$ cat config.mk
export PLATFORM = ihp-sg13g2
export DESIGN_NAME = param_fifo
export DESIGN_NICKNAME = d
export VERILOG_FILES = /design/src/rtl/param_fifo.sv
export SDC_FILE = /design/constraint.sdc
export NUM_CORES = 1
export LEC_CHECK = 0
export ABC_AREA = 1
export ABC_CLOCK_PERIOD_IN_PS = 3530
export BUFFER_PORTS_ARGS = -buffer_cell sg13g2_buf_4
export CORE_UTILIZATION = 65
export CTS_CLUSTER_DIAMETER = 100
export CTS_CLUSTER_SIZE = 6
export DETAILED_ROUTE_END_ITERATION = 12
export PLACE_DENSITY_LB_ADDON = 0.3
export SLEW_MARGIN = 20
export SYNTH_ARGS = -nofsm -noshare
export SYNTH_HDL_FRONTEND = slang
export SYNTH_SLANG_ARGS = --single-unit
$ cat constraint.sdc
create_clock -name clk -period 3.53 [get_ports clk]
set_clock_uncertainty 0.1 [all_clocks]
set_input_delay 0.353 -clock clk [delete_from_list [all_inputs] [get_ports clk]]
set_output_delay 0.353 -clock clk [all_outputs]
set_load 0.005 [all_outputs]
$ cat src/rtl/param_fifo.sv
// param_fifo: parametrised single-clock FIFO with programmable almost-full/empty
// thresholds, an optional first-word-fall-through read port and sticky error flags.
module param_fifo #(
  parameter int DATA_W    = 8,
  parameter int DEPTH     = 16,
  parameter int AF_THRESH = DEPTH - 2,
  parameter int AE_THRESH = 2,
  parameter int FWFT      = 0
) (
  input  logic                     clk,
  input  logic                     reset_n,
  input  logic                     wr_en,
  input  logic [DATA_W-1:0]        data_in,
  input  logic                     rd_en,
  output logic [DATA_W-1:0]        data_out,
  output logic                     full,
  output logic                     empty,
  output logic                     almost_full,
  output logic                     almost_empty,
  output logic [$clog2(DEPTH):0]   count,
  output logic                     overflow,
  output logic                     underflow,
  input  logic                     clr_err
);

  localparam int AW = $clog2(DEPTH);
  localparam int CW = AW + 1;
  localparam logic [CW-1:0] DEPTH_C = CW'(DEPTH);
  localparam logic [CW-1:0] AF_C    = CW'(AF_THRESH);
  localparam logic [CW-1:0] AE_C    = CW'(AE_THRESH);
  localparam logic [CW-1:0] CNT_ONE = CW'(1'b1);
  localparam logic [AW-1:0] PTR_ONE = AW'(1'b1);

  logic [DATA_W-1:0] mem_r [DEPTH];
  logic [AW-1:0]     wr_ptr_r;
  logic [AW-1:0]     rd_ptr_r;
  logic [CW-1:0]     count_r;
  logic              overflow_r;
  logic              underflow_r;
  logic              full_s;
  logic              empty_s;
  logic              wr_acc_s;
  logic              rd_acc_s;

  // Status flags and accept qualifiers, all derived from the registered count.
  always_comb begin
    full_s   = (count_r == DEPTH_C);
    empty_s  = (count_r == {CW{1'b0}});
    wr_acc_s = wr_en && !full_s;
    rd_acc_s = rd_en && !empty_s;
  end

  assign full         = full_s;
  assign empty        = empty_s;
  assign almost_full  = (count_r >= AF_C);
  assign almost_empty = (count_r <= AE_C);
  assign count        = count_r;
  assign overflow     = overflow_r;
  assign underflow    = underflow_r;

  // Storage array; deliberately not reset.
  always_ff @(posedge clk) begin
    if (wr_acc_s) begin
      mem_r[wr_ptr_r] <= data_in;
    end
  end

  // Pointers wrap modulo DEPTH through natural overflow of their width.
  always_ff @(posedge clk or negedge reset_n) begin
    if (!reset_n) begin
      wr_ptr_r <= {AW{1'b0}};
      rd_ptr_r <= {AW{1'b0}};
    end else begin
      if (wr_acc_s) wr_ptr_r <= wr_ptr_r + PTR_ONE;
      if (rd_acc_s) rd_ptr_r <= rd_ptr_r + PTR_ONE;
    end
  end

  // Occupancy: moves only when exactly one side is accepted.
  always_ff @(posedge clk or negedge reset_n) begin
    if (!reset_n) begin
      count_r <= {CW{1'b0}};
    end else begin
      case ({wr_acc_s, rd_acc_s})
        2'b10:   count_r <= count_r + CNT_ONE;
        2'b01:   count_r <= count_r - CNT_ONE;
        default: count_r <= count_r;
      endcase
    end
  end

  // Sticky errors; a new error in the same cycle as clr_err keeps the flag set.
  always_ff @(posedge clk or negedge reset_n) begin
    if (!reset_n) begin
      overflow_r  <= 1'b0;
      underflow_r <= 1'b0;
    end else begin
      if (wr_en && full_s)  overflow_r <= 1'b1;
      else if (clr_err)     overflow_r <= 1'b0;
      if (rd_en && empty_s) underflow_r <= 1'b1;
      else if (clr_err)     underflow_r <= 1'b0;
    end
  end

  generate
    if (FWFT != 0) begin : g_fwft
      assign data_out = mem_r[rd_ptr_r];
    end else begin : g_std
      logic [DATA_W-1:0] data_out_r;
      // Registered read port: captures the head word on an accepted pop.
      always_ff @(posedge clk or negedge reset_n) begin
        if (!reset_n) begin
          data_out_r <= {DATA_W{1'b0}};
        end else if (rd_acc_s) begin
          data_out_r <= mem_r[rd_ptr_r];
        end
      end
      assign data_out = data_out_r;
    end
  endgenerate

endmodule

==> impl_metrics.csv, run 1 <==
group,metric,value,unit
hold_path,whs_endpoint,"overflow",
cts,cts_setup_buffers,0,
global_route,grt_pass1_wl,43.6,mm
detailed_routing,vias,6546,
final_layout,nNetsFinal,1112,
detailed_routing,routed_wl,28.2,mm
synth,seq_area_frac_synth,55.5,%
synth,ys_seq_elements,151,
cts,clock-sinks,151,
critical_path,crit_path_end_kind,"register",
detailed_routing,first_pass_iters,4,
floorplanning,dieWidth,178,um
power,switchingPower,2.06,mW
critical_path,critPathSlowestCell,"dfrbpq_1",
global_route,grt_overflow,0,
synth,synth_common_cells,"nand2_1 (239), dfrbpq_1 (151), o21ai_1 (136), nand3_1 (72), inv_1 (40)",
critical_path,arrival,1920,ps
critical_path,reg2reg_depth,12,
hold_path,min_delay_path_depth,2,
synth,synthCells,855,
power,clkPwrFrac,26.1,%
power,p_int,5.44,mW
hold_path,min_from,"clr_err",
sta,fin_crit,1770,ps
critical_path,crit_path_start_kind,"register",
cts,numCtsBuffers,49,
detailed_routing,drtIter0Drc,571,
sta,fmax,565,MHz
sta,rsz0062_at_grt,"no",
sta,drv_slew,0,
cts,cts_resized,0,
placed_design,gp_congestion,0.513,
cts,clock-root-buffer,"buf_8",
final_layout,syn2layout_area_growth,22.5,%
final_layout,fillerInstances,757,
synth,yosysMostFrequentCell,"nand2_1",
placed_design,dp_hpwl,20.3,mm
floorplanning,rows,37,
sta,finalHoldViolations,0,
global_route,antenna_found_initial,0,
critical_path,crit_chain,"buf_1 > buf_1 > inv_2 > buf_1 > buf_1 > buf_1 > nand3_1 > nand2_1 > nand3_1 > nand2_1 > nand2_1 > nand2_1",
global_route,grt_max_degree,17,
power,seqPwrFrac,49.6,%
cts,ctsHoldBuffers,0,
power,p_sw_share,27.5,%
global_route,groute.usage.overall,12.2,%
critical_path,rr_endpoint,"data_out[4]",
final_layout,num_antenna_cells,0,
synth,synth_ff_type,"dfrbpq_1",
placed_design,io_buffers,31,
sta,drv_fanout,1,
critical_path,required,3680,ps
cts,htreeDepth,5,
final_layout,drive_above_1_share,9.67,%
detailed_routing,drc,0,
critical_path,criticalPathCategory,"reg2reg",
global_route,grt_pass1_vias,6348,
floorplanning,num_io_pins,32,
sta,tightest_slew,346,ps
placed_design,dp_cells,1048,
detailed_routing,postRouteAntennaNets,0,
hold_path,hold_path.class,"in2reg",
floorplanning,core_area,0.0199,mm2
detailed_routing,vias_per_cell,5.92,
final_layout,stdcell_count,1106,
sta,period_share,50.1,%
synth,ys_top_cells_by_area,"dfrbpq_1 (55%), nand2_1 (13%), o21ai_1 (9.3%)",
power,power_density,460,mW/mm2
synth,synth_top_area_cell,"dfrbpq_1",
synth,synth_area_per_cell,15.6,um2
power,max-vdd-ir-drop,0.00389,V
floorplanning,die-area,0.0318,mm2
critical_path,cpPeakStageDelay,240,ps
critical_path,path_max_fanout,8,
synth,yosysWarnings,1,
final_layout,multi_input_area,0.00515,mm2
cts,cts_buffer_depth,3,
synth,synth_top_area_share,55.5,%
synth,synth.distinct_cells,22,
critical_path,r2r-start,"rd_ptr_r[1]",
cts,clock_latency,370,ps
floorplanning,start_util,66.9,%
status,failed_checks,"fanout limit",
critical_path,rrSetupSlack,1760,ps
critical_path,cp_common_cell,"buf_1",
cts,clkTransAtPathRegs,30,ps
run,maxCapViolations,0,
status,status,"finished, violations left",
final_layout,seqCellArea,0.00740,mm2
cts,cts_tree,"built",
sta,relSlewSlack,86.2,%
floorplanning,die_h,178,um
power,p_leak,347,nW
power,p_comb_share,24.4,%
synth,syn_area,0.0133,mm2
sta,setup_tns,0,ps
detailed_routing,wl_per_cell,25.5,um
sta,finalSetupViolCount,0,
floorplanning,n_tap_cell,0,
## layout by cell type (no fill, tap or decap), drive strengths merged
| cell | synthesis | layout |
|---|---|---|
| nand2 | 257 | 257 |
| buf | 50 | 165 |
| dfrbpq | 151 | 151 |
| o21ai | 136 | 136 |
| tiehi | 1 | 128 |
| nand3 | 72 | 72 |
| inv | 42 | 51 |
| nand2b | 39 | 39 |
| nor2 | 39 | 39 |
| a21oi | 26 | 26 |
| nor2b | 22 | 22 |
| nor3 | 12 | 12 |
| xnor2 | 6 | 6 |
| mux2 | 1 | 1 |
| a22oi | 1 | 1 |
## power groups by stage
stage / logic, mW / registers, mW / clock network [mW]
3_5_place_dp: 1.75 / 3.72 / 0
3_3_place_gp: 1.69 / 3.71 / 0
2_1_floorplan: 1.29 / 3.57 / 0
4_1_cts: 1.80 / 3.71 / 1.95
6_report: 1.83 / 3.72 / 1.96
5_1_grt: 2.04 / 3.77 / 2.03
## stage by stage
stage	utilization (%)	hold WS, ps	power [mW]	setup slack (ps)	area, um2
after floorplan	-	166	4.86	2340	14300
after global placement	74.1	176	5.40	1830	14800
after detailed placement	74.1	181	5.47	1810	14800
after CTS	81.9	35.4	7.47	1820	16300
after global routing	81.9	30.8	7.84	1660	16300
final	81.9	52.5	7.51	1760	16300
## critical path, delay by kind of cell, from the launching register on
kind                   cells  cell delay [ps]
buffers and inverters      6              820
flip-flops                 1              240
AND/OR/NAND/NOR            6              490
## cells by family (layout without fill, tap and decap cells)
family / count (synthesis) / count (layout) / synth area share (%)
buffers and inverters: 92 / 216 / 5.81
other: 1 / 128 / 0.0544
flip-flops: 151 / 151 / 55.5
AO/OA/AOI/OAI: 163 / 163 / 11.1
multiplexers: 1 / 1 / 0.136
XOR/XNOR: 6 / 6 / 0.653
AND/OR/NAND/NOR: 441 / 441 / 26.8
## worst max-delay path by stage
stage             endpoint  slack [ps]   startpoint
6_report       data_out[4]        1760  rd_ptr_r[1]
5_1_grt        data_out[4]        1660  rd_ptr_r[1]
4_1_cts        mem_r[1][5]        1820     count[3]
3_5_place_dp   mem_r[1][5]        1810        wr_en
3_3_place_gp   mem_r[1][5]        1830        wr_en
2_1_floorplan  mem_r[7][7]        2340        wr_en
## cell type report
| type | instances | area share [%] |
|---|---|---|
| clock buffer | 49 | 9.21 |
| clock inverter | 9 | 0.300 |
| inverter | 42 | 1.42 |
| multi-input combinational | 611 | 31.6 |
| sequential | 151 | 45.3 |
| tie | 128 | 5.69 |
| timing repair buffer | 116 | 6.53 |
## layer usage
layer	vias up	wire, um	global-route usage [%]
Metal5	-	0	0
Metal4	0	1980	0.626
Metal3	298	12600	19.2
Metal2	2991	13700	30.4
Metal1	3257	-	-
## flip-flops by register name (all words and copies together), names as in the netlist
name / count
underflow: 1
data_out: 8
count: 5
wr_ptr_r: 4
mem_r: 128
rd_ptr_r: 4
overflow: 1
No activity file was read; power rests on OpenSTA's default activity.
==> run 2, diff against run 1 <==
--- a/config.mk
+++ b/config.mk
@@ -5,10 +5,10 @@
 export SDC_FILE = /design/constraint.sdc
 export NUM_CORES = 1
 export LEC_CHECK = 0
-export ABC_AREA = 1
-export ABC_CLOCK_PERIOD_IN_PS = 3530
+export ABC_AREA = 0
+export ABC_CLOCK_PERIOD_IN_PS = 1670
 export BUFFER_PORTS_ARGS = -buffer_cell sg13g2_buf_4
-export CORE_UTILIZATION = 65
+export CORE_UTILIZATION = 60
 export CTS_CLUSTER_DIAMETER = 100
 export CTS_CLUSTER_SIZE = 6
 export DETAILED_ROUTE_END_ITERATION = 12
==> constraint.sdc (replaced) <==
create_clock -name clk -period 1.67 [get_ports clk]
set_clock_uncertainty 0.1 [all_clocks]
set_input_delay 0.167 -clock clk [delete_from_list [all_inputs] [get_ports clk]]
set_output_delay 0.167 -clock clk [all_outputs]
set_load 0.005 [all_outputs]
==> impl_metrics.csv, run 2 <==
group,metric,value,unit
status,status,"finished, violations left",
status,failed_checks,"fanout limit",
synth,ys_seq_elements,151,
synth,yosysWarnings,1,
synth,synthSimpleGateAreaFrac,4.84,%
cts,clock-root-buffer,"buf_8",
floorplanning,rows,38,
cts,numCtsBuffers,49,
floorplanning,core_area,0.0210,mm2
power,p_leak,458,nW
synth,synthXorXnorAreaFrac,1.12,%
final_layout,top_register,"mem_r",
sta,period_share,95.4,%
critical_path,crit_start,"count[2]",
floorplanning,start_util,61.7,%
placed_design,io_buffers,31,
detailed_routing,drc,0,
critical_path,crit_path_end_kind,"register",
global_route,antenna_found_initial,0,
sta,finalHoldViolations,0,
synth,syn_area,0.0130,mm2
synth,synth.distinct_cells,30,
cts,cts_tree,"built",
final_layout,final_cell_mix,"dfrbpq_1 (151), mux2_1 (140), tiehi (128)",
floorplanning,die_h,182,um
synth,yosysMostFrequentCell,"dfrbpq_1",
placed_design,gp_congestion,0.450,
critical_path,path_max_fanout,7,
synth,synth_ff_type,"dfrbpq_1",
detailed_routing,drtIter0Drc,217,
run,maxCapViolations,0,
critical_path,rrSetupSlack,80,ps
detailed_routing,routed_wl,22.9,mm
cts,clock-sinks,151,
critical_path,required,1810,ps
critical_path,crit_path_end,"mem_r[9][6]",
sta,tightest_slew,464,ps
cts,htreeDepth,5,
global_route,groute.usage.overall,9.53,%
floorplanning,num_io_pins,32,
sta,fmax,627,MHz
critical_path,rr_endpoint,"mem_r[9][6]",
final_layout,nNetsFinal,730,
synth,seq_area_frac_synth,57.0,%
floorplanning,dieWidth,182,um
final_layout,drive_above_1_share,14.1,%
placed_design,place_area,0.0142,mm2
synth,synthCells,486,
final_layout,final_common_cell,"dfrbpq_1",
detailed_routing,first_pass_iters,7,
power,p_total,16.1,mW
power,p_comb_share,24.8,%
global_route,grt_max_degree,17,
power,p_sw_share,21.4,%
placed_design,dp_hpwl,15.4,mm
synth,ys_top_cells_by_area,"dfrbpq_1 (57%), mux2_1 (20%), mux4_1 (11%)",
global_route,grt_pass1_wl,35.6,mm
synth,synth_comb_area_leader,"multiplexers",
synth,synth_top_area_share,57.0,%
synth,synth_common_cells,"dfrbpq_1 (151), mux2_1 (140), mux4_1 (37), buf_1 (26)",
power,clkPwrFrac,25.6,%
synth,synth_top_area_cell,"dfrbpq_1",
floorplanning,die-area,0.0332,mm2
sta,setup_tns,0,ps
sta,relSlewSlack,81.5,%
final_layout,num_antenna_cells,0,
power,switchingPower,3.44,mW
detailed_routing,vias,4501,
synth,synth_compound_gate_area_share,1.33,%
power,seqPwrFrac,49.5,%
critical_path,reg2reg_depth,7,
detailed_routing,postRouteAntennaNets,0,
hold_path,hold_path.class,"in2reg",
synth,synth_area_per_cell,26.7,um2
sta,fin_crit,1590,ps
final_layout,fillerInstances,736,
power,power_density,1000,mW/mm2
final_layout,largest_reg_flops,128,
synth,post_synth_mux_area_share,30.4,%
critical_path,crit_path_start_kind,"register",
critical_path,criticalPathCategory,"reg2reg",
sta,drv_fanout,1,
power,max-vdd-ir-drop,0.0126,V
critical_path,r2r-start,"count[2]",
cts,clkTransAtPathRegs,30,ps
global_route,grt_pass1_vias,4889,
power,p_int,12.7,mW
sta,finalSetupViolCount,0,
cts,cts_buffer_depth,3,
critical_path,arrival,1740,ps
final_layout,fin_area,0.0161,mm2
cts,clock_latency,370,ps
detailed_routing,vias_per_cell,6.22,
sta,drv_slew,0,
detailed_routing,wl_per_cell,31.7,um
global_route,grt_overflow,0,
final_layout,syn2layout_area_growth,23.7,%
floorplanning,n_tap_cell,0,
run 2: logic make-up after synthesis:
kind of cell,Yosys count
DFF,151
buffers and inverters,64
other,1
xor gates and xnor gates,10
and+or+nand+nor,67
AOI/OAI and AO/OA,16
muxes,177
run 2: power groups by stage:
stage	Combinational, mW	Clock (mW)	Sequential, mW
after floorplan	3.23	0	7.66
after global placement	3.82	0	7.95
after detailed placement	3.90	0	8.01
after CTS	3.99	4.15	7.99
after global routing	4.30	4.31	8.10
final	4.01	4.14	7.99
run 2: per-layer routing:
layer | up-vias | share of wire (%) | wire, um | track usage [%]
Metal5 | - | 0 | 0 | 0
Metal2 | 2146 | 55 | 12700 | 24.9
Metal1 | 2267 | - | - | -
Metal3 | 88 | 42 | 9690 | 14.3
Metal4 | 0 | 2.6 | 593 | 0.176
run 2: what timing repair did:
action	4_1_cts	5_1_grt
pin swaps	0	0
setup endpoints to repair	24	24
setup buffers	3	2
hold endpoints to repair	35	0
resized for setup	0	2
hold buffers	12	0
run 2: worst min path at each step:
stage	startpoint	to	slack, ps	cells after the start
3_5_place_dp	underflow	underflow	200	2
4_1_cts	data_in[0]	mem_r[8][0]	50	3
2_1_floorplan	reset_n	count[0]	160	0
3_3_place_gp	underflow	underflow	190	2
6_report	data_in[0]	mem_r[4][0]	60	3
5_1_grt	data_in[0]	mem_r[8][0]	60	3
run 2: critical path, cell delays in order (launching register included):
cell	delay, ps
dfrbpq_1	210
nor4_2	180
buf_1	180
a21oi_2	130
buf_1	160
nand3_1	90
buf_1	210
mux2_1	210
run 2: stage by stage:
step | cells | util [%] | worst slack, ps | hold slack, ps
after detailed placement | 649 | 67.7 | -85.6 | 199
after global placement | 649 | 67.7 | -21.9 | 190
after global routing | 724 | 76.3 | -2.25 | 62.7
after CTS | 722 | 76.2 | 15.3 | 52.1
final | 724 | 76.3 | 76.2 | 64.3
after floorplan | 613 | - | 398 | 164
run 2: layout make-up:
class / instances / area, um2 / share of cell area [%]
clock buffers: 49 / 1500 / 9.37
clock inverters: 9 / 49.0 / 0.305
inverters: 7 / 38.1 / 0.237
multi-input cells: 270 / 4900 / 30.6
flip-flops and latches: 151 / 7400 / 46.1
tie cells: 128 / 929 / 5.79
repair buffers: 110 / 1230 / 7.66
==> run 3, diff against run 2 <==
--- a/config.mk
+++ b/config.mk
@@ -8,6 +8,7 @@
 export ABC_AREA = 0
 export ABC_CLOCK_PERIOD_IN_PS = 1670
 export BUFFER_PORTS_ARGS = -buffer_cell sg13g2_buf_4
+export CORE_ASPECT_RATIO = 0.75
 export CORE_UTILIZATION = 60
 export CTS_CLUSTER_DIAMETER = 100
 export CTS_CLUSTER_SIZE = 6
==> impl_metrics.csv, run 3 (synthesized netlist as in run 2, its figures left out) <==
group,metric,value,unit
power,p_int,12.7,mW
power,p_total,16.2,mW
power,power_density,1010,mW/mm2
detailed_routing,routed_wl,22.7,mm
detailed_routing,first_pass_iters,4,
sta,finalHoldViolations,0,
power,clkPwrFrac,25.4,%
detailed_routing,drc,0,
floorplanning,num_io_pins,32,
hold_path,hold_path.class,"in2reg",
global_route,grt_max_degree,17,
floorplanning,rows,33,
power,p_sw_share,21.3,%
critical_path,criticalPathCategory,"in2reg",
cts,clkTransAtPathRegs,20,ps
floorplanning,n_tap_cell,0,
final_layout,final_cell_mix,"dfrbpq_1 (151), mux2_1 (140), tiehi (128)",
critical_path,crit_path_start_kind,"primary input",
floorplanning,die_h,162,um
final_layout,top_register,"mem_r",
final_layout,fillerInstances,778,
detailed_routing,drtIter0Drc,208,
final_layout,fin_util,75.9,%
placed_design,dp_hpwl,16.1,mm
floorplanning,core_area,0.0211,mm2
sta,tightest_slew,479,ps
cts,cts_buffer_depth,3,
power,p_comb_share,25.3,%
sta,drv_slew,0,
placed_design,post-place-ws,-44.6,ps
power,seqPwrFrac,49.4,%
final_layout,drive_above_1_share,14.3,%
detailed_routing,vias,4353,
final_layout,multi_input_area,0.00492,mm2
critical_path,required,1820,ps
global_route,grt_overflow,0,
final_layout,nNetsFinal,727,
sta,finalSetupViolCount,0,
final_layout,largest_reg_flops,128,
final_layout,seqCellArea,0.00740,mm2
sta,drv_fanout,1,
cts,numCtsBuffers,49,
sta,hold_ws,74.7,ps
status,failed_checks,"fanout limit",
placed_design,gp_congestion,0.448,
detailed_routing,postRouteAntennaNets,0,
power,max-vdd-ir-drop,0.0124,V
critical_path,path_max_fanout,8,
status,status,"finished, violations left",
sta,setup_slack,111,ps
floorplanning,start_util,61.4,%
detailed_routing,wl_per_cell,31.5,um
critical_path,crit_path_end_kind,"register",
critical_path,arrival,1710,ps
global_route,grt_pass1_vias,4765,
global_route,grt_pass1_wl,35.1,mm
sta,period_share,93.4,%
run,maxCapViolations,0,
global_route,antenna_found_initial,0,
final_layout,syn2layout_area_growth,23.6,%
floorplanning,die-area,0.0333,mm2
cts,clock-sinks,151,
sta,fin_crit,1560,ps
detailed_routing,vias_per_cell,6.04,
final_layout,num_antenna_cells,0,
sta,rsz0062_at_grt,"no",
sta,fmax,641,MHz
cts,htreeDepth,5,
floorplanning,dieWidth,205,um
cts,clock-root-buffer,"buf_8",
global_route,groute.usage.overall,9.49,%
final_layout,final_common_cell,"dfrbpq_1",
power,p_leak,461,nW
cts,clock_latency,370,ps
sta,relSlewSlack,80.9,%
placed_design,io_buffers,31,
cts,cts_tree,"built",
power,switchingPower,3.44,mW
-- run 3: worst paths after layout --
| path | startpoint | to | slack (ps) | depth (start not counted) |
|---|---|---|---|---|
| min in group asynchronous | reset_n | rd_ptr_r[2] | 280 | 2 |
| max in group asynchronous | reset_n | data_out[5] | 850 | 3 |
| max | wr_en | mem_r[7][6] | 110 | 8 |
| min reg2reg | mem_r[0][3] | mem_r[0][3] | 220 | 1 |
| min | data_in[6] | mem_r[8][6] | 70 | 3 |
| max reg2reg | count[0] | mem_r[7][6] | 120 | 6 |
-- run 3: cell type report --
| cell class | count | share of cell area, % |
|---|---|---|
| clock buffers | 49 | 9.38 |
| clock inverters | 9 | 0.305 |
| inverters | 7 | 0.238 |
| multi-input cells | 270 | 30.6 |
| flip-flops and latches | 151 | 46.1 |
| tie cells | 128 | 5.79 |
| repair buffers | 107 | 7.52 |
-- run 3: metrics by stage --
stage / area, um2 / TNS [ps] / std cells
2_1_floorplan: 13900 / 0 / 613
3_3_place_gp: 14200 / 0 / 649
3_5_place_dp: 14200 / -297 / 649
4_1_cts: 16000 / 0 / 720
5_1_grt: 16000 / 0 / 721
6_report: 16000 / 0 / 721
-- run 3: power by group through the flow --
stage	registers [mW]	logic (mW)	clock network, mW
after floorplan	7.66	3.23	0
after global placement	7.93	3.92	0
final	7.97	4.08	4.10
after global routing	8.10	4.39	4.32
after detailed placement	8.00	4.00	0
after CTS	7.97	4.09	4.12
-- run 3: what timing repair did --
item / CTS / global route
resized for setup: 0 / 3
hold buffers: 12 / 0
endpoints found under the hold margin: 33 / 0
endpoints found under the setup margin: 8 / 25
setup buffers: 1 / 1
-- run 3: critical path, cell delays in order --
cell and delay [ps]:
dlygate4sd3_1 360, buf_4 110, inv_1 40, buf_1 90, a21oi_2 150, buf_1 140, and4_1 400, mux2_1 240
-- run 3: layer usage --
| layer | vias up | routed length (um) | global-route usage, % | part of all wire [%] |
|---|---|---|---|---|
| Metal5 | - | 7 | 0 | 0.031 |
| Metal4 | 2 | 451 | 0 | 2.0 |
| Metal3 | 72 | 10500 | 15.3 | 46 |
| Metal2 | 2022 | 11700 | 23.6 | 52 |
| Metal1 | 2257 | - | - | - |
